==> src/rtl/adder_pkg.sv <==
// ============================================================================
//  Module   : adder_pkg
//  Brief    : Shared types and limits for the bit-serial adder sequencer.
//  Revision : 1.0 - initial release
// ============================================================================
`default_nettype none

package adder_pkg;

    typedef enum logic [1:0] {
        IDLE = 2'd0,
        RUN  = 2'd1,
        DONE = 2'd2
    } ser_state_t;

    localparam int MAX_WIDTH = 64;

endpackage : adder_pkg

`default_nettype wire

==> src/rtl/full_adder.sv <==
// ============================================================================
//  Module   : full_adder
//  Brief    : One-bit full-adder cell.
//  Revision : 1.0 - initial release
// ============================================================================
`default_nettype none

module full_adder (
    input  logic a,
    input  logic b,
    input  logic cin,
    output logic s,
    output logic cout
);

    assign s    = a ^ b ^ cin;
    assign cout = (a & b) | (a & cin) | (b & cin);

endmodule : full_adder

`default_nettype wire

==> src/rtl/serial_add_ctrl.sv <==
// ============================================================================
//  Module   : serial_add_ctrl
//  Brief    : Bit-serial add/subtract sequencer reusing one full-adder slice
//             over WIDTH cycles, with valid/ready on operands and result.
//  Revision : 1.0 - initial release
// ============================================================================
`default_nettype none

module serial_add_ctrl
    import adder_pkg::*;
#(
    parameter int WIDTH = 8
) (
    input  logic             clk,
    input  logic             rst_n,
    input  logic             in_valid,
    output logic             in_ready,
    input  logic [WIDTH-1:0] a,
    input  logic [WIDTH-1:0] b,
    input  logic             cin,
    input  logic             sub,
    output logic             out_valid,
    input  logic             out_ready,
    output logic [WIDTH-1:0] sum,
    output logic             cout,
    output logic             overflow
);

    localparam int                 c_cnt_w    = $clog2(WIDTH + 1);
    localparam logic [c_cnt_w-1:0] c_last_bit = c_cnt_w'(WIDTH - 1);

    ser_state_t         r_state;
    ser_state_t         w_state_next;

    logic [WIDTH-1:0]   r_a_sh;
    logic [WIDTH-1:0]   r_b_sh;
    logic [WIDTH-1:0]   r_sum_sh;
    logic               r_carry;
    logic [c_cnt_w-1:0] r_bit_cnt;

    logic               w_s;
    logic               w_c;
    logic               w_accept;
    logic               w_last;
    logic [WIDTH-1:0]   w_sum_sh_next;

    assign w_accept = in_valid && in_ready;
    assign w_last   = (r_state == RUN) && (r_bit_cnt == c_last_bit);

    full_adder u_slice (
        .a    (r_a_sh[0]),
        .b    (r_b_sh[0]),
        .cin  (r_carry),
        .s    (w_s),
        .cout (w_c)
    );

    // New sum bit enters at the MSB so the LSB ends up at bit 0 after WIDTH shifts.
    generate
        if (WIDTH == 1) begin : g_sum_narrow
            assign w_sum_sh_next = w_s;
        end else begin : g_sum_wide
            assign w_sum_sh_next = {w_s, r_sum_sh[WIDTH-1:1]};
        end
    endgenerate

    // ------------------------------------------------------------------
    // FSM: state register
    // ------------------------------------------------------------------
    always_ff @(posedge clk or negedge rst_n) begin
        if (!rst_n) begin
            r_state <= IDLE;
        end else begin
            r_state <= w_state_next;
        end
    end

    // ------------------------------------------------------------------
    // FSM: next state
    // ------------------------------------------------------------------
    always_comb begin
        w_state_next = r_state;
        unique case (r_state)
            IDLE:    if (w_accept)  w_state_next = RUN;
            RUN:     if (w_last)    w_state_next = DONE;
            DONE:    if (out_ready) w_state_next = IDLE;
            default:                w_state_next = IDLE;
        endcase
    end

    // ------------------------------------------------------------------
    // FSM: outputs
    // ------------------------------------------------------------------
    always_comb begin
        in_ready  = 1'b0;
        out_valid = 1'b0;
        unique case (r_state)
            IDLE:    in_ready  = 1'b1;
            DONE:    out_valid = 1'b1;
            default: ;
        endcase
    end

    // ------------------------------------------------------------------
    // Datapath: operand/sum shifters, carry, bit counter, result latch
    // ------------------------------------------------------------------
    always_ff @(posedge clk or negedge rst_n) begin
        if (!rst_n) begin
            r_a_sh    <= '0;
            r_b_sh    <= '0;
            r_sum_sh  <= '0;
            r_carry   <= 1'b0;
            r_bit_cnt <= '0;
            sum       <= '0;
            cout      <= 1'b0;
            overflow  <= 1'b0;
        end else if (w_accept) begin
            // Subtraction is A + ~B + 1; the caller's cin is dropped.
            r_a_sh    <= a;
            r_b_sh    <= sub ? ~b : b;
            r_carry   <= sub ? 1'b1 : cin;
            r_bit_cnt <= '0;
        end else if (r_state == RUN) begin
            r_a_sh    <= r_a_sh >> 1;
            r_b_sh    <= r_b_sh >> 1;
            r_sum_sh  <= w_sum_sh_next;
            r_carry   <= w_c;
            r_bit_cnt <= r_bit_cnt + c_cnt_w'(1);
            if (w_last) begin
                // r_carry is the carry into the MSB slice on this final cycle.
                sum      <= w_sum_sh_next;
                cout     <= w_c;
                overflow <= r_carry ^ w_c;
            end
        end
    end

endmodule : serial_add_ctrl

`default_nettype wire

==> config.mk <==
export PLATFORM = asap7
export DESIGN_NAME = serial_add_ctrl
export DESIGN_NICKNAME = d
export VERILOG_FILES = /design/src/rtl/adder_pkg.sv /design/src/rtl/full_adder.sv /design/src/rtl/serial_add_ctrl.sv
export SDC_FILE = /design/constraint.sdc
export NUM_CORES = 1
export LEC_CHECK = 0
export BUFFER_PORTS_ARGS = -buffer_cell BUFx2_ASAP7_75t_R
export CORE_AREA = 1 1 8.3 9.2
export CORNER = TC
export CTS_CLUSTER_DIAMETER = 15
export DETAILED_ROUTE_END_ITERATION = 12
export DIE_AREA = 0 0 9.3 10.2
export GPL_ROUTABILITY_DRIVEN = 0
export PLACE_DENSITY = 0.7
export SYNTH_ARGS = -nofsm -noshare
export SYNTH_HDL_FRONTEND = slang
export SYNTH_HIERARCHICAL = 1
export SYNTH_MINIMUM_KEEP_SIZE = 0
export SYNTH_SLANG_ARGS = --single-unit
==> constraint.sdc <==
# times in ps, capacitances in fF
create_clock -name clk -period 320 [get_ports clk]
set_input_delay 16 -clock clk [delete_from_list [all_inputs] [get_ports clk]]
set_output_delay 16 -clock clk [all_outputs]
set_load 2 [all_outputs]
==> results of run 1 <==
sequential cells by signal, summed over array words and instances, names as in the netlist:
register / flops
r_a_sh: 8
r_sum_sh: 7
r_state: 2
overflow: 1
r_b_sh: 8
r_carry: 1
sum: 8
r_bit_cnt: 4
cout: 1
path summary, 6_finish.rpt:
path                              from          end  slack, ps  cells after the start
setup reg to reg            r_state[1]    r_a_sh[6]         44                      4
max in group asynchronous        rst_n  r_sum_sh[3]        273                      2
setup / recovery            r_state[1]    r_a_sh[6]         44                      4
hold / removal                   rst_n    r_b_sh[6]          4                      2
min in group clk                  b[1]    r_b_sh[1]          6                      4
hold reg to reg            r_sum_sh[4]       sum[3]         57                      1
final cells by class:
| class | count | area, um^2 |
|---|---|---|
| multi-input combinational | 88 | 10.5 |
| timing repair buffer | 50 | 3.67 |
| clock buffer | 7 | 0.714 |
| tap | 60 | 1.75 |
| inverter | 42 | 1.91 |
| sequential | 40 | 15.2 |
| tie | 40 | 1.75 |
| fill | 332 | 23.2 |
cells in the mapped netlist:
cell type / instances
TIEHIx1: 1
XOR2x2: 1
AO21x2: 1
OA222x2: 14
INVx3: 2
OR3x1: 3
XNOR2x2: 8
FAx1: 1
NAND2x1: 2
BUFx2: 4
NOR2x1: 5
INVx2: 1
INVx1: 39
BUFx3: 3
DFFASRHQNx1: 40
AND3x1: 9
OR2x6: 1
AOI21x1: 13
OA21x2: 2
AO21x1: 9
OAI21x1: 6
AND2x2: 11
BUFx6f: 1
AND2x4: 1
OR5x1: 1
metrics by stage:
stage	power (W)	instance area, um^2	setup WS, ps	std cells	util (%)
2_1_floorplan	0.000545	30.0	82.9	218	-
3_3_place_gp	0.000595	33.6	53.5	305	57.4
3_5_place_dp	0.000599	33.6	52.5	305	57.4
4_1_cts	0.000680	35.4	46.0	326	60.3
5_1_grt	0.000703	35.4	35.3	327	60.4
6_report	0.000676	35.4	44.5	327	60.4
layout by cell type (no fill, tap or decap), types with 3 or more instances in the layout:
| cell | n |
|---|---|
| DFFASRHQNx1 | 40 |
| OR3x1 | 3 |
| NOR2x1 | 5 |
| OAI21x1 | 6 |
| BUFx2 | 53 |
| OA222x2 | 14 |
| AND2x2 | 11 |
| AND3x1 | 9 |
| AOI21x1 | 13 |
| XNOR2x2 | 8 |
| TIEHIx1 | 40 |
| INVx1 | 39 |
| AO21x1 | 9 |
timing repair:
item                                    CTS  global route
setup buffers                             0             0
gates resized for setup                   0             0
endpoints found under the setup margin    0             0
hold buffers                             14             1
hold endpoints to repair                 51             1
logic make-up (layout without fill, tap and decap cells):
family / count (synthesis) / count (layout) / share of synthesized area (%)
AND/OR/NAND/NOR: 33 / 33 / 10.8
XOR/XNOR: 9 / 9 / 5.10
buffers and inverters: 50 / 99 / 9.23
AO/OA/AOI/OAI: 45 / 45 / 20.4
flip-flops: 40 / 40 / 53.6
adder cells (fa/ha/maj): 1 / 1 / 0.722
other: 1 / 40 / 0.155
layer usage:
metal	global-route usage (%)	share of wire, %
M2	13.4	38
M3	12.5	49
M4	2.31	8.4
M5	2.99	4.9
M6	0	0
M7	0	0
report_power, final:
part	internal, W	total, W	switching [W]
Sequential	0.000236	0.000287	0.0000510
Clock	0.0000368	0.0000818	0.0000449
Combinational	0.000155	0.000308	0.000153
Total	0.000428	0.000676	0.000249
critical path: stages (launching register included):
cell	delay, ps
DFFASRHQNx1	98
AND2x2	42
NAND2x1	65
OA222x2	56
INVx1	9
==> metrics.yaml, run 1 <==
critical_path:
  end_kind: "flip-flop"
  path_class: "reg -> reg"
  path_max_fanout: 18
  required_ps: 370
  cp-start-kind: "flip-flop"
  crit_arrival_ps: 325
routing:
  wl_m3_um: 220
  m2Wirelength_um: 173
  vias: 1838
  ant_nets: 0
  first_iter_violations: 58
  drc: 0
  first_pass_iters: 4
  vias_per_cell: 5.62
  wl_m4_um: 38
  wl_per_cell_um: 1.39
  totalWireLength_um: 453
cts:
  htreeDepth: 2
  clk_latency_ps: 52
  clock-sinks: 40
  ctsRootBufferMaster: "BUFx2"
  cts_buffers: 5
  clkTransAtPathRegs_ps: 35
  cts_tree: "done"
  clockBufferDepth: 2
synth:
  synthTopCellsByArea: "DFFASRHQNx1 54%, OA222x2 8.7%, INVx1 6.0%, AOI21x1 5.4%, XNOR2x2 4.5%"
  synth_area_leader_cell: "DFFASRHQNx1"
  ys_ff_latch: 40
  ys_warn_count: 33
  ys_seq_area_share_pct: 53.6
  synth.avg_cell_area_um2: 0.158
  syn_area_um2: 28.3
  syn_inst: 179
  synth.distinct_cells: 25
  synth.top_cell.area_share_pct: 53.6
timing:
  rsz0062_at_grt: "false"
  layout_min_cycle_time_ps: 276
  tightest_slew_ps: 180
  fin_tns_setup_ps: 0
  finalClockSkew_ps: 4.27
  final_hold_viol_count: 0
  hold_ws_ps: 3.73
  setup_viol: 0
  slew_viol_final: 0
  slew_headroom_pct: 43.9
  max_freq_mhz: 3630
  period_share_pct: 86.1
placement:
  hpwlAfterDp_um: 329
  port_buffers: 33
grt:
  grt_overflow_total: 0
  track_usage_pct: 6.33
  grt_max_degree: 41
  grt_pass1_vias: 1779
  grt_pass1_wl_um: 766
floorplanning:
  die_width_um: 9.30
  die-area_um2: 94.9
  core_area_um2: 58.6
  io_pins: 34
  die_h_um: 10.2
  start_util_pct: 48.3
  rows: 30
pwr:
  power_leakage_nw: 21.2
  pwr_density_cell_mw_per_mm2: 19100
  ir_drop_mv: 3.51
final_layout:
  antennaDiodeCount: 0
  finalNetCount: 290
  area_delta_synth_final_pct: 25.3
  drive_gt1_share_pct: 37.1
worst_hold_path:
  min_path_type: "in -> async"
run:
  drv_cap: 0
status:
  status: "finished clean"
(Power assumes the default switching activity.)
==> run 2: changes to the inputs <==
CELL_PAD_IN_SITES_DETAIL_PLACEMENT = 0   (was unset)
CELL_PAD_IN_SITES_GLOBAL_PLACEMENT = 1   (was unset)
CORE_AREA = 1 1 8.6 9.6   (was 1 1 8.3 9.2)
DIE_AREA = 0 0 9.6 10.6   (was 0 0 9.3 10.2)
PLACE_DENSITY = 0.89   (was 0.7)
==> metrics.yaml, run 2 (synthesis results as in run 1) <==
status:
  status: "finished clean"
pwr:
  p_clk_share_pct: 14.3  # +2.2 points
  p_sw_share_pct: 36.0  # -0.74 points
  p_comb_share_pct: 44.3  # -1.2 points
  pwr_density_cell_mw_per_mm2: 19400  # +1.6%
  seqPwrFrac_pct: 41.4  # -1.0 points
  power_leakage_nw: 21.6  # +1.8%
  ir_drop_mv: 4.02  # +15%
  switching_power_w: 0.000250  # +0.34%
  intPower_w: 0.000443  # +3.6%
placement:
  port_buffers: 33  # unchanged
  hpwlAfterDp_um: 325  # -1.3%
  placed_cell_area_um2: 33.7  # +0.17%
routing:
  vias_per_cell: 5.55  # -1.3%
  drc: 0  # unchanged
  first_pass_iters: 4  # unchanged
  vias: 1830  # -0.44%
  wl_m3_um: 229  # +4.1%
  first_iter_violations: 61  # +5.2%
  m2Wirelength_um: 154  # -11%
  wl_per_cell_um: 1.38  # -0.47%
  totalWireLength_um: 455  # +0.44%
  wl_m4_um: 52  # +37%
  ant_nets: 0  # unchanged
timing:
  slew_viol_final: 0  # unchanged
  layout_min_cycle_time_ps: 286  # +10.7 ps
  setup_viol: 0  # unchanged
  finalClockSkew_ps: 4.57  # +0.304 ps
  max_freq_mhz: 3490  # -3.7%
  hold_ws_ps: 4.85  # +1.12 ps
  final_hold_viol_count: 0  # unchanged
  tightest_slew_ps: 171  # -8.93 ps
  slew_headroom_pct: 46.7  # +2.8 points
  period_share_pct: 89.4  # +3.3 points
  fin_tns_setup_ps: 0  # unchanged
  rsz0062_at_grt: "false"
grt:
  track_usage_pct: 6.06  # -0.27 points
  grt_pass1_vias: 1829  # +2.8%
  grt_pass1_wl_um: 784  # +2.3%
  grt_overflow_total: 0  # unchanged
  grt_max_degree: 41  # unchanged
critical_path:
  cpMaxStageDelayCell: "DFFASRHQNx1"
  required_ps: 371  # about the same
  cp-start-kind: "flip-flop"
  crit_buf_inv: 0  # -1
  path_class: "reg -> reg"
  worstPathCellList: "NAND2x1, NOR2x1, AO21x2"
  path_max_fanout: 12  # -6
  end_kind: "flip-flop"
  cpLargestDelayFamily: "simple AND/OR/NAND/NOR gates"
  crit_arrival_ps: 337  # +11 ps
  worst_path_largest_cell_delay_ps: 97  # about the same
final_layout:
  top_regs: "r_a_sh (8), r_b_sh (8), sum (8)"
  antennaDiodeCount: 0  # unchanged
  fin_util_pct: 56.5  # -4.0 points
  drive_gt1_share_pct: 37.3  # +0.23 points
  final_common_cell: "BUFx2"
  finalNetCount: 290  # unchanged
  final_cell_mix: "53 x BUFx2, 40 x DFFASRHQNx1, 40 x TIEHIx1, 39 x INVx1, 14 x OA222x2"
  design_area_um2: 35.7  # +0.82%
  final.fill_count: 351  # +5.7%
  area_delta_synth_final_pct: 26.3
cts:
  clockBufferDepth: 2  # unchanged
  htreeDepth: 2  # unchanged
  clock-sinks: 40  # unchanged
  cts_tree: "done"
  holdBufCountCts: 14  # unchanged
  ctsRootBufferMaster: "BUFx2"
  clkTransAtPathRegs_ps: 36  # about the same
  cts_buffers: 5  # unchanged
  clk_latency_ps: 53  # about the same
  cts_setup_buffers: 0  # unchanged
  ctsResizeCount: 0  # unchanged
floorplanning:
  io_pins: 34  # unchanged
  die_width_um: 9.60  # +3.2%
  die-area_um2: 102  # +7.3%
  die_h_um: 10.6  # +3.9%
  core_area_um2: 63.3  # +8.0%
  start_util_pct: 44.7  # -3.6 points
  rows: 31  # +3.3%
worst_hold_path:
  min_path_type: "in -> reg"
run:
  drv_cap: 0  # unchanged
run 2: cell types whose count changed in the layout (fill, tap and decap cells not counted):
cell    change
BUFx10      +2
BUFx8       -1
run 2: power by group through the flow:
stage / combinational (W) / clock (W) / sequential, W
3_3_place_gp: 0.000302 / 0 / 0.000291
2_1_floorplan: 0.000261 / 0 / 0.000284
4_1_cts: 0.000309 / 0.000101 / 0.000288
6_report: 0.000307 / 0.0000992 / 0.000287
5_1_grt: 0.000325 / 0.000104 / 0.000292
3_5_place_dp: 0.000305 / 0 / 0.000293
run 2: area by class of cell:
cell class	count	area [um^2]	area share [%]
timing repair buffer	50	3.67	10.3
tap	62	1.81	5.06
sequential	40	15.2	42.4
inverter	42	1.91	5.35
tie	40	1.75	4.90
clock buffer	8	0.948	2.65
multi-input combinational	88	10.5	29.3
run 2: final timing paths:
| check | depth (start not counted) | startpoint | slack, ps | end |
|---|---|---|---|---|
| max in group asynchronous | 2 | rst_n | 280 | sum[2] |
| max | 3 | r_state[1] | 34 | sum[7] |
| min in group asynchronous | 2 | rst_n | 6 | r_b_sh[5] |
| min reg2reg | 1 | r_sum_sh[1] | 58 | sum[0] |
| min | 4 | b[1] | 5 | r_b_sh[1] |
| max reg2reg | 3 | r_state[1] | 34 | sum[7] |
run 2: routing by layer:
layer | GRT usage (%) | part of all wire (%)
M7 | 0 | 0
M4 | 2.60 | 11
M5 | 2.44 | 4.0
M2 | 12.8 | 34
M6 | 0 | 0
M3 | 12.0 | 50
run 2: stage by stage:
stage	total power, W	worst slack (ps)	instances
3_5_place_dp	0.000598	41.0	307
6_report	0.000693	33.8	330
5_1_grt	0.000722	22.3	330
2_1_floorplan	0.000545	82.9	218
4_1_cts	0.000697	34.7	329
3_3_place_gp	0.000593	42.5	307
run 2: worst min-delay path: cells and delay by family:
family          cells  cell delay (ps)
compound gates      1               22
xor+xnor            1               21
buf+inv             2               21
==> run 3: changes to the inputs <==
CELL_PAD_IN_SITES_GLOBAL_PLACEMENT = 2   (was 1)
CORE_AREA = 1 1 9.3 10.3   (was 1 1 8.6 9.6)
DIE_AREA = 0 0 10.3 11.3   (was 0 0 9.6 10.6)
==> metrics.yaml, run 3 (synthesis results as in run 1) <==
status:
  status: "finished clean"
floorplanning:
  die_h_um: 11.3  # +6.6%
  die_width_um: 10.3  # +7.3%
  die-area_um2: 116  # +14%
  io_pins: 34  # unchanged
  start_util_pct: 37.3  # -7.4 points
  rows: 34  # +9.7%
  core_area_um2: 75.8  # +20%
timing:
  slew_headroom_pct: 45.9  # -0.79 points
  fin_tns_setup_ps: 0  # unchanged
  final_hold_viol_count: 0  # unchanged
  rsz0062_at_grt: "false"
  setup_viol: 0  # unchanged
  period_share_pct: 90.1  # +0.63 points
  finalClockSkew_ps: 6.38  # +1.81 ps
  slew_viol_final: 0  # unchanged
  layout_min_cycle_time_ps: 288  # +2.03 ps
  tightest_slew_ps: 173  # +2.52 ps
  max_freq_mhz: 3470  # -0.70%
cts:
  clock-sinks: 40  # unchanged
  ctsRootBufferMaster: "BUFx2"
  cts_buffers: 5  # unchanged
  clockBufferDepth: 2  # unchanged
  htreeDepth: 2  # unchanged
  clkTransAtPathRegs_ps: 38  # +3 ps
  cts_tree: "done"
  clk_latency_ps: 54  # about the same
routing:
  vias: 1799  # -1.7%
  wl_per_cell_um: 1.36  # -1.5%
  first_iter_violations: 35  # -43%
  drc: 0  # unchanged
  ant_nets: 0  # unchanged
  totalWireLength_um: 459  # +0.88%
  vias_per_cell: 5.32  # -4.0%
  first_pass_iters: 3  # -1
final_layout:
  fin_cells: 338  # +2.4%
  antennaDiodeCount: 0  # unchanged
  final_common_cell: "BUFx2"
  finalNetCount: 292  # +0.69%
  final_cell_mix: "56 x BUFx2, 40 x DFFASRHQNx1, 40 x TIEHIx1, 39 x INVx1, 14 x OA222x2"
  area_delta_synth_final_pct: 26.6
  top_regs: "r_a_sh (8), r_b_sh (8), sum (8)"
  drive_gt1_share_pct: 37.8  # +0.46 points
pwr:
  pwr_density_cell_mw_per_mm2: 18800  # -2.9%
  p_clk_share_pct: 12.0  # -2.3 points
  seqPwrFrac_pct: 42.5  # +1.1 points
  power_leakage_nw: 21.3  # -1.2%
  ir_drop_mv: 3.08  # -23%
  p_comb_share_pct: 45.6  # +1.3 points
  intPower_w: 0.000424  # -4.3%
  p_sw_share_pct: 37.1  # +1.1 points
  switching_power_w: 0.000250  # +0.21%
critical_path:
  crit_buf_inv: 0  # unchanged
  endpoint: "sum[7]"
  cpLargestDelayFamily: "simple AND/OR/NAND/NOR gates"
  reg2reg_slack_ps: 32  # -2 ps
  crit_start: "r_state[1]"
  worst_path_largest_cell_delay_ps: 98  # about the same
  crit_arrival_ps: 339  # +2 ps
  cp_num_cells: 3  # unchanged
  path_max_fanout: 12  # unchanged
  worstReg2RegEnd: "sum[7]"
  path_class: "reg -> reg"
  required_ps: 371  # about the same
  worstPathCellList: "NAND2x1, NOR2x1, AO21x2"
  cp-start-kind: "flip-flop"
  end_kind: "flip-flop"
  ff2ff_path_depth: 3  # unchanged
  cpMaxStageDelayCell: "DFFASRHQNx1"
  timing.rr.start: "r_state[1]"
worst_hold_path:
  min_path_type: "in -> reg"
placement:
  dp.cells: 313  # +2.0%
  hpwlAfterDp_um: 330  # +1.7%
  port_buffers: 33  # unchanged
grt:
  grt_overflow_total: 0  # unchanged
  grt_max_degree: 41  # unchanged
  grt_pass1_wl_um: 770  # -1.8%
  grt_pass1_vias: 1720  # -6.0%
  track_usage_pct: 5.20  # -0.86 points
run:
  drv_cap: 0  # unchanged
## run 3: what timing repair did
item                                   in CTS  in global routing
endpoints found under the hold margin      51                  3
resized for setup                           0                  0
hold buffers                               14                  3
setup buffers                               0                  0
## run 3: layer usage
| layer | routed length [um] | part of all wire (%) | GRT usage (%) |
|---|---|---|---|
| M4 | 27 | 5.9 | 1.88 |
| M2 | 184 | 40 | 10.9 |
| M3 | 223 | 49 | 10.5 |
| M6 | 0 | 0 | 0 |
| M5 | 24 | 5.2 | 2.32 |
| M7 | 0 | 0 | 0 |
## run 3: worst min-delay path, stage by stage
cell	delay (ps)
BUFx2	14
XNOR2x2	21
OA222x2	22
INVx1	7
## run 3: worst min path at each step
stage                     depth (start not counted)  start   endpoint
after floorplan                                   0  rst_n       cout
after global placement                            2   a[7]  r_a_sh[7]
after detailed placement                          2   a[7]  r_a_sh[7]
after CTS                                         4   b[7]  r_b_sh[7]
after global routing                              4   b[5]  r_b_sh[5]
final                                             4   b[2]  r_b_sh[2]
## run 3: power groups by stage
stage / clock network, W / logic, W / registers (W)
after floorplan: 0 / 0.000261 / 0.000284
after global placement: 0 / 0.000304 / 0.000291
after detailed placement: 0 / 0.000306 / 0.000293
after CTS: 0.0000821 / 0.000310 / 0.000287
after global routing: 0.0000872 / 0.000326 / 0.000291
final: 0.0000807 / 0.000307 / 0.000286
## run 3: cell type report
cell class | count | area [um^2]
clock buffers | 7 | 0.642
clock inverters | 1 | 0.0729
fillers | 429 | 40.0
inverters | 42 | 1.91
multi-input cells | 88 | 10.5
flip-flops and latches | 40 | 15.2
well taps | 68 | 1.98
tie cells | 40 | 1.75
repair buffers | 52 | 3.82
## run 3: per-stage QoR
step | setup slack, ps | hold WS (ps) | cell area, um^2 | util [%] | total power, W
floorplan | 82.9 | -5.16 | 30.0 | - | 0.000545
global placement | 39.2 | 43.2 | 33.9 | 44.6 | 0.000595
detailed placement | 38.0 | 43.6 | 33.9 | 44.6 | 0.000598
CTS | 31.8 | 0.564 | 35.6 | 46.9 | 0.000679
global route | 19.6 | 2.51 | 35.8 | 47.2 | 0.000704
finish | 31.8 | 4.41 | 35.8 | 47.2 | 0.000674
